$ cat src/rtl/rfarb_pkg.sv
// Shared definitions for the register-file write arbiter: address/data
// widths, the zero-register index and requester identifiers.
package rfarb_pkg;

  localparam int REG_ADDR_W = 5;
  localparam int DATA_W     = 64;
  localparam logic [REG_ADDR_W-1:0] XZR_IDX = 5'd31;

  // Requester identities; also the encoding of the round-robin pointer.
  typedef enum logic {
    REQ_ALU  = 1'b0,
    REQ_LOAD = 1'b1
  } req_id_e;

endpackage

$ cat src/rtl/rr_arbiter2.sv
// Two-way round-robin arbiter. Remembers the most recently granted
// requester and, under contention, grants the other one. A lone request is
// granted regardless of history. The history only moves on a grant.
module rr_arbiter2
  import rfarb_pkg::*;
(
  input  logic       clk,
  input  logic       rst_n,
  input  logic [1:0] req,
  output logic [1:0] gnt
);

  req_id_e last_q;
  req_id_e last_d;

  // Grant selection: alternate under contention, otherwise pass through.
  always_comb begin
    gnt = 2'b00;
    if (req[0] && req[1]) begin
      gnt = (last_q == REQ_ALU) ? 2'b10 : 2'b01;
    end else begin
      gnt = req;
    end
  end

  // Next pointer: record whoever was granted this cycle.
  always_comb begin
    last_d = last_q;
    if (gnt[0]) begin
      last_d = REQ_ALU;
    end else if (gnt[1]) begin
      last_d = REQ_LOAD;
    end
  end

  // Pointer register; reset leaves LOAD as "last" so ALU wins first.
  always_ff @(posedge clk or negedge rst_n) begin
    if (!rst_n) begin
      last_q <= REQ_LOAD;
    end else begin
      last_q <= last_d;
    end
  end

endmodule

$ cat src/rtl/regfile_write_arbiter.sv
// Register-file write arbiter: merges ALU and load writeback requests onto
// a single registered write port (latency 1, throughput 1) and forwards the
// write being issued to two read indices.
// Optional build macro RFARB_XZR_DROP_EN: writes to index 31 are accepted
// but never issued (no RegWrite, no forwarding hit).
module regfile_write_arbiter
  import rfarb_pkg::*;
(
  input  logic                  clk,
  input  logic                  rst_n,
  input  logic                  req0_valid,
  input  logic [REG_ADDR_W-1:0] req0_reg,
  input  logic [DATA_W-1:0]     req0_data,
  output logic                  req0_ready,
  input  logic                  req1_valid,
  input  logic [REG_ADDR_W-1:0] req1_reg,
  input  logic [DATA_W-1:0]     req1_data,
  output logic                  req1_ready,
  output logic                  RegWrite,
  output logic [REG_ADDR_W-1:0] writeReg,
  output logic [DATA_W-1:0]     writeData,
  input  logic [REG_ADDR_W-1:0] rdReg1,
  input  logic [REG_ADDR_W-1:0] rdReg2,
  output logic                  fwd1_hit,
  output logic                  fwd2_hit,
  output logic [DATA_W-1:0]     fwd1_data,
  output logic [DATA_W-1:0]     fwd2_data
);

  logic [1:0]            req;
  logic [1:0]            gnt;
  logic [REG_ADDR_W-1:0] sel_reg;
  logic [DATA_W-1:0]     sel_data;

  logic                  regwrite_q,   regwrite_d;
  logic [REG_ADDR_W-1:0] write_reg_q,  write_reg_d;
  logic [DATA_W-1:0]     write_data_q, write_data_d;

  assign req = {req1_valid, req0_valid};

  rr_arbiter2 u_arb (
    .clk   (clk),
    .rst_n (rst_n),
    .req   (req),
    .gnt   (gnt)
  );

  // Ready is the grant itself; a requester without valid never gets one.
  assign req0_ready = gnt[0];
  assign req1_ready = gnt[1];

  // Mux the granted request onto the write path.
  always_comb begin
    sel_reg  = req0_reg;
    sel_data = req0_data;
    if (gnt[1]) begin
      sel_reg  = req1_reg;
      sel_data = req1_data;
    end
  end

  // Next write-port state: issue on grant, otherwise idle with held index/data.
  always_comb begin
    regwrite_d   = 1'b0;
    write_reg_d  = write_reg_q;
    write_data_d = write_data_q;
    if (|gnt) begin
`ifdef RFARB_XZR_DROP_EN
      // Index-31 writes are consumed here and never reach the register file.
      if (sel_reg != XZR_IDX) begin
        regwrite_d   = 1'b1;
        write_reg_d  = sel_reg;
        write_data_d = sel_data;
      end
`else
      regwrite_d   = 1'b1;
      write_reg_d  = sel_reg;
      write_data_d = sel_data;
`endif
    end
  end

  // Write-port register; reset also discards any write not yet issued.
  always_ff @(posedge clk or negedge rst_n) begin
    if (!rst_n) begin
      regwrite_q   <= 1'b0;
      write_reg_q  <= '0;
      write_data_q <= '0;
    end else begin
      regwrite_q   <= regwrite_d;
      write_reg_q  <= write_reg_d;
      write_data_q <= write_data_d;
    end
  end

  assign RegWrite  = regwrite_q;
  assign writeReg  = write_reg_q;
  assign writeData = write_data_q;

  // Forward the write currently on the port to matching read indices.
  always_comb begin
    fwd1_hit  = regwrite_q && (write_reg_q == rdReg1);
    fwd2_hit  = regwrite_q && (write_reg_q == rdReg2);
    fwd1_data = fwd1_hit ? write_data_q : '0;
    fwd2_data = fwd2_hit ? write_data_q : '0;
  end

endmodule

$ cat config.mk
export PLATFORM = ihp-sg13g2
export DESIGN_NAME = regfile_write_arbiter
export DESIGN_NICKNAME = d
export VERILOG_FILES = /design/src/rtl/rfarb_pkg.sv /design/src/rtl/rr_arbiter2.sv /design/src/rtl/regfile_write_arbiter.sv
export SDC_FILE = /design/constraint.sdc
export NUM_CORES = 1
export LEC_CHECK = 0
export BUFFER_PORTS_ARGS = -buffer_cell sg13g2_buf_4
export CORE_MARGIN = 35
export CORE_UTILIZATION = 42
export DETAILED_ROUTE_END_ITERATION = 7
export PLACE_DENSITY = 0.83
export SLEW_MARGIN = 20
export SYNTH_ARGS = -nofsm -noshare
export SYNTH_HDL_FRONTEND = slang
export SYNTH_HIERARCHICAL = 1
export SYNTH_SLANG_ARGS = --single-unit
$ cat constraint.sdc
create_clock -name clk -period 1.07 [get_ports clk]
set_clock_uncertainty 0.15 [all_clocks]
set_input_delay 0.107 -clock clk [delete_from_list [all_inputs] [get_ports clk]]
set_output_delay 0.107 -clock clk [all_outputs]
set_load 0.005 [all_outputs]
==> results of run 1 <==
[kinds of logic after synthesis]
logic type | after synthesis | share of synthesized area
simple gates | 278 | 0.332
xor+xnor | 9 | 0.0139
compound gates | 140 | 0.135
buf+inv | 128 | 0.149
flops | 71 | 0.370
[timing repair]
action                                  in CTS
endpoints found under the hold margin       75
endpoints found under the setup margin     183
setup buffers                               11
pin swaps                                   68
hold buffers                               141
gates resized for setup                    129
[per-stage QoR]
stage | util | cell area [um^2] | worst slack [ns] | TNS (ns)
after floorplan | - | 9400 | 0.00611 | 0
after global placement | 0.711 | 15300 | -0.263 | -25.65
after detailed placement | 0.711 | 15300 | -0.299 | -30.21
after CTS | 0.908 | 19500 | -0.435 | -53.11
==> reports/metrics.yaml, run 1 <==
logic_synthesis:
  syn-num-nets: 778
  synth_area_leaders: "dfrbpq_1 (37%), nor3_2 (17%), a21oi_1 (6.9%)"
  synth_commonest_cells: "nor3_2 (100), a21oi_1 (71), dfrbpq_1 (71)"
  synth.most_common_cell: "nor3_2"
  synth_flop_cell: "dfrbpq_1"
  synth_area_um2: 9400
  syn_inst: 626
  synth_seq_area_share: 0.370
  yosysUniqueCellTypes: 19
  yosysWarningCount: 4
  synth-seq-cells: 71
  synth.avg_cell_area_um2: 15.0
  yosysTopAreaCell: "dfrbpq_1"
  synthDominantCellAreaShare: 0.370
cts:
  cts.sinks: 71
  clockRootBuffer: "buf_8"
  htree_levels: 4
  clock_path_buffers: 2
  cts_buffers: 17
timing:
  worst_endpoint: "fwd2_data[36]"
  endpoint_type: "primary output"
outcome:
  toolErrorMsg: "[ERROR DPL-0038] Utilization greater than 100%, impossible to legalize"
  outcome: "did not finish"
  haltStage: "global routing"
placement:
  finalWeightedCongestion: 0.622
  dpl.hpwl_mm: 33.6
  post-place-cells: 1054
  io_buffers: 353
global_route:
  grt_max_degree: 17
die:
  rows: 38
  dieHeight_um: 220
  start_util: 0.438
  die_w_um: 220
  ios: 354
==> inputs of run 2 (changes only) <==
--- a/config.mk
+++ b/config.mk
@@ -7,9 +7,9 @@
 export LEC_CHECK = 0
 export BUFFER_PORTS_ARGS = -buffer_cell sg13g2_buf_4
 export CORE_MARGIN = 35
-export CORE_UTILIZATION = 42
+export CORE_UTILIZATION = 30
 export DETAILED_ROUTE_END_ITERATION = 7
-export PLACE_DENSITY = 0.83
+export PLACE_DENSITY_LB_ADDON = 0.15
 export SLEW_MARGIN = 20
 export SYNTH_ARGS = -nofsm -noshare
 export SYNTH_HDL_FRONTEND = slang
==> constraint.sdc (replaced) <==
create_clock -name clk -period 1.4 [get_ports clk]
set_clock_uncertainty 0.15 [all_clocks]
set_input_delay 0.14 -clock clk [delete_from_list [all_inputs] [get_ports clk]]
set_output_delay 0.14 -clock clk [all_outputs]
set_load 0.005 [all_outputs]
==> reports/metrics.yaml, run 2 <==
drt:
  drt_drc_violations_left: 0
  via_count: 6493
  drt_first_iter_violations: 375
  detail_route.first_pass.iterations: 4
  viasPerCell: 5.27
  wl_mm: 41.9
  wl_per_cell_um: 34.0
  ant_nets: 0
cts:
  clock_path_buffers: 2
  cts.clk_slew.worst_paths_ns: 0.03
  clkLatencyLatePin_ns: 0.29
  clockRootBuffer: "buf_8"
  htree_levels: 4
  cts_buffers: 17
  cts.sinks: 71
  cts_tree: "built"
timing:
  min_period_ns: 1.63
  setup-violations-final: 130
  worst_pin_slew_ns: 0.240
  period_share: 1.16
  fmax_mhz: 615
  drv_fanout: 1
  slew_viol_final: 0
  rsz0062_at_grt: "yes"
  timing.final.ws_setup_ns: -0.225
  fin_hold_ws_ns: 0.0623
  relSlewSlack: 0.904
  hold_violations: 0
placement:
  post-place-cells: 1040
  finalWeightedCongestion: 0.598
  dpl.hpwl_mm: 33.5
  place_ws_ns: -0.0364
  io_buffers: 353
logic_synthesis:
  synth_commonest_cells: "nor3_2 (100), a21oi_1 (71), dfrbpq_1 (71)"
  synth_area_um2: 9400
  yosysUniqueCellTypes: 19
  synth_seq_area_share: 0.370
  synth-seq-cells: 71
  synth.avg_cell_area_um2: 15.0
  yosysTopAreaCell: "dfrbpq_1"
  synth.most_common_cell: "nor3_2"
  synth_flop_cell: "dfrbpq_1"
  yosysWarningCount: 4
  syn-num-nets: 778
  syn_inst: 626
  synth_area_leaders: "dfrbpq_1 (37%), nor3_2 (17%), a21oi_1 (6.9%)"
  synthDominantCellAreaShare: 0.370
global_route:
  antenna_found_initial: 0
  overflow: 0
  grt_max_degree: 17
  grt_use_total: 0.0871
  grt_pass1_wl_mm: 57.9
  grt_pass1_vias: 6758
die:
  die_area_um2: 61000
  dieHeight_um: 247
  rows: 46
  start_util: 0.306
  nWellTaps: 0
  core_area_um2: 30700
  die_w_um: 247
  ios: 354
setup_path:
  crit_path_end_kind: "output port"
  startpoint_type: "flop"
  cp.required_ns: 1.11
  crit_fanout: 7
  path_class: "reg2out"
  arrival_ns: 1.34
power_and_ir_drop:
  ir_drop_mv: 20.2
  p_per_area_nw_per_um2: 440
  p_leak_nw: 949
run:
  drv_cap: 0
final_layout:
  nets: 1377
  final_layout_size_suffix_gt1_frac: 0.480
  utilization: 0.636
  layout.cells.non_filler: 1232
  nFillCells: 1460
  final_cell_mix: "buf_4 (360), dlygate4sd3_1 (141), nor3_2 (128), inv_1 (74), a21oi_1 (70)"
  n_antenna_cell: 0
  largest_reg_flops: 64
  final_common_cell: "buf_4"
  area_delta_synth_final_pct: 108
outcome:
  failed_checks: "fanout limit, setup timing"
  outcome: "finished, violations left"
min_path:
  hold_path_class: "in2reg"
## run 2: cell counts after synthesis
Identical to the previous run, type by type.
## run 2: cells by family (layout without fill, tap and decap cells)
family | after synthesis | in the layout | synth area share
xor+xnor | 9 | 9 | 0.0139
compound gates | 140 | 140 | 0.135
flops | 71 | 71 | 0.370
buf+inv | 128 | 734 | 0.149
simple gates | 278 | 278 | 0.332
## run 2: area by class of cell
cell class / count / area (um^2) / area share
timing repair buffer: 643 / 10100 / 0.519
multi-input combinational: 427 / 4740 / 0.243
sequential: 71 / 3490 / 0.179
clock buffer: 17 / 749 / 0.0384
inverter: 65 / 354 / 0.0181
clock inverter: 9 / 49.0 / 0.00251
## run 2: repair_timing
action	in CTS	in global routing
hold endpoints to repair	71	1
setup buffers	20	6
setup endpoints to repair	132	133
hold buffers	141	1
gates resized for setup	128	35
pin swaps	44	40
## run 2: worst paths after layout
check                         startpoint             to  slack [ns]  cells past startpoint
min in group asynchronous          rst_n  writeData[25]        0.31                      2
max                          writeReg[3]  fwd2_data[59]       -0.23                      7
min reg2reg                writeData[25]  writeData[25]        0.24                      3
max in group asynchronous          rst_n  writeData[58]        0.40                      4
max reg2reg                 u_arb/last_q  writeData[59]        0.06                      7
min                           req1_valid  writeData[58]        0.06                      5
## run 2: where the power goes
part           internal [mW]  switching (mW)  total (mW)
Sequential              3.09           0.161        3.25
Combinational           1.68            1.19        2.87
Clock                   1.73           0.734        2.46
## run 2: metal layers
| metal | vias up | routed length [um] | global-route usage | share of wire |
|---|---|---|---|---|
| Metal1 | 3330 | - | - | - |
| Metal2 | 3044 | 23500 | 0.227 | 0.56 |
| Metal3 | 119 | 17100 | 0.129 | 0.41 |
| Metal4 | 0 | 1320 | 0.00271 | 0.032 |
| Metal5 | - | 0 | 0 | 0 |
## run 2: stage by stage
stage | area (um^2) | TNS [ns] | total power [mW]
finish | 19500 | -19.64 | 8.58
global route | 19500 | -32.86 | 8.93
CTS | 19100 | -18.01 | 8.44
detailed placement | 14700 | -0.270 | 5.25
global placement | 14700 | -0.0940 | 5.24
floorplan | 9400 | 0 | 4.25
## run 2: worst max-delay path: stages (launching register included)
cell and delay [ns]:
dfrbpq_2 0.20, xnor2_1 0.10, nand4_1 0.16, buf_2 0.16, buf_16 0.11, buf_16 0.08, nor3_2 0.10, buf_4 0.13
Power figures use the tool's default switching activity.
==> inputs of run 3 (changes only) <==
--- a/config.mk
+++ b/config.mk
@@ -5,10 +5,10 @@
 export SDC_FILE = /design/constraint.sdc
 export NUM_CORES = 1
 export LEC_CHECK = 0
-export BUFFER_PORTS_ARGS = -buffer_cell sg13g2_buf_4
 export CORE_MARGIN = 35
 export CORE_UTILIZATION = 30
 export DETAILED_ROUTE_END_ITERATION = 7
+export DONT_BUFFER_PORTS = 1
 export PLACE_DENSITY_LB_ADDON = 0.15
 export SLEW_MARGIN = 20
 export SYNTH_ARGS = -nofsm -noshare
==> reports/metrics.yaml, run 3 (synthesis results as in run 2) <==
cts:
  clkLatencyLatePin_ns: 0.29
  cts.clk_slew.worst_paths_ns: 0.03
  htree_levels: 4
  cts_tree: "built"
  cts_buffers: 17
  cts.sinks: 71
  clock_path_buffers: 2
  clockRootBuffer: "buf_8"
power_and_ir_drop:
  ir_drop_mv: 4.63
  combPwrFrac: 0.258
  finalPower_mw: 7.87
  clock_power_share: 0.318
  p_per_area_nw_per_um2: 559
  p_leak_nw: 1180
  p_switching_mw: 1.96
  power_frac_seq: 0.424
  p_int_mw: 5.91
  switching_share: 0.249
final_layout:
  final_cell_mix: "dlygate4sd3_1 (142), nor3_2 (128), inv_1 (74), a21oi_1 (71)"
  fin_area_um2: 14100
  layout.cells.non_filler: 871
  nFillCells: 1735
  n_antenna_cell: 0
  final_common_cell: "dlygate4sd3_1"
  final_layout_size_suffix_gt1_frac: 0.268
  multi_input_area_um2: 4730
  nets: 1016
  area_delta_synth_final_pct: 49.9
  seq_area_um2: 3490
  largest_reg_flops: 64
drt:
  detail_route.first_pass.iterations: 4
  viasPerCell: 6.16
  drt_first_iter_violations: 354
  ant_nets: 0
  wl_per_cell_um: 43.2
  via_count: 5364
  wl_mm: 37.6
  drt_drc_violations_left: 0
setup_path:
  path_class: "reg2out"
  arrival_ns: 1.25
  crit_fanout: 8
  startpoint_type: "flop"
  cp.required_ns: 1.11
  crit_path_end_kind: "output port"
die:
  rows: 46
  die_area_um2: 61000
  core_area_um2: 30700
  die_w_um: 247
  dieHeight_um: 247
  ios: 354
  start_util: 0.306
  nWellTaps: 0
placement:
  io_buffers: 0
  post_dp_cell_area_um2: 9450
  finalWeightedCongestion: 0.603
  post-place-cells: 668
  place_ws_ns: -0.0457
  dpl.hpwl_mm: 29.7
global_route:
  grt_use_total: 0.0769
  grt_pass1_vias: 5263
  antenna_found_initial: 0
  grt_max_degree: 72
  grt_pass1_wl_mm: 49.9
  overflow: 0
outcome:
  failed_checks: "hold timing, fanout limit, setup timing"
  outcome: "finished, violations left"
timing:
  min_period_ns: 1.54
  slew_viol_final: 0
  fmax_mhz: 649
  fin_setup_tns_ns: -9.28
  setup-violations-final: 129
  hold_violations: 71
  timing.final.ws_setup_ns: -0.141
  relSlewSlack: 0.927
  period_share: 1.10
  worst_pin_slew_ns: 0.183
  fin_hold_ws_ns: -0.203
  drv_fanout: 1
  rsz0062_at_grt: "yes"
min_path:
  hold_path_class: "in2async"
run:
  drv_cap: 0
run 3: power groups by stage:
| stage | clock network, mW | logic [mW] | registers, mW |
|---|---|---|---|
| 3_5_place_dp | 0 | 1.23 | 3.36 |
| 2_1_floorplan | 0 | 1.03 | 3.22 |
| 5_1_grt | 2.64 | 2.18 | 3.37 |
| 4_1_cts | 2.54 | 1.81 | 3.35 |
| 6_report | 2.50 | 2.03 | 3.33 |
| 3_3_place_gp | 0 | 1.21 | 3.36 |
run 3: per-stage QoR:
step,hold slack [ns],utilization
after floorplan,0.0662,-
after global routing,-0.163,0.459
final,-0.203,0.459
after CTS,-0.171,0.443
after detailed placement,0.0835,0.308
after global placement,0.0747,0.308
run 3: timing repair:
action                                  CTS  global route
endpoints found under the hold margin   141            66
endpoints found under the setup margin  130           130
setup buffers                            16            20
gates resized for setup                 104            35
pin swaps                                68            31
hold buffers                            140             2
run 3: worst paths after layout:
kind	startpoint	endpoint	slack (ns)	depth (start not counted)
setup / recovery	writeReg[3]	fwd1_data[30]	-0.14	7
hold / removal	rst_n	writeData[15]	-0.20	0
setup reg to reg	u_arb/last_q	writeData[61]	0.09	7
hold reg to reg	writeReg[3]	writeReg[3]	0.26	3
max in group asynchronous	rst_n	u_arb/last_q	1.23	0
min in group clk	req1_valid	RegWrite	0.06	3
run 3: worst max-delay path: stages (launching register included):
cell and delay, ns:
dfrbpq_2 0.20, xnor2_1 0.10, nand3_1 0.09, buf_4 0.11, buf_8 0.09, buf_4 0.10
buf_8 0.10, nor3_2 0.14
run 3: layout make-up:
| class | instances | share of cell area |
|---|---|---|
| Inverter | 65 | 0.0251 |
| Clock buffer | 17 | 0.0532 |
| Multi-Input combinational cell | 427 | 0.336 |
| Sequential cell | 71 | 0.248 |
| Timing Repair Buffer | 282 | 0.335 |
| Clock inverter | 9 | 0.00348 |
run 3: metal layers:
metal	wire length (um)	global-route usage
Metal5	12	0
Metal4	744	0.0000695
Metal3	16300	0.119
Metal2	20600	0.196
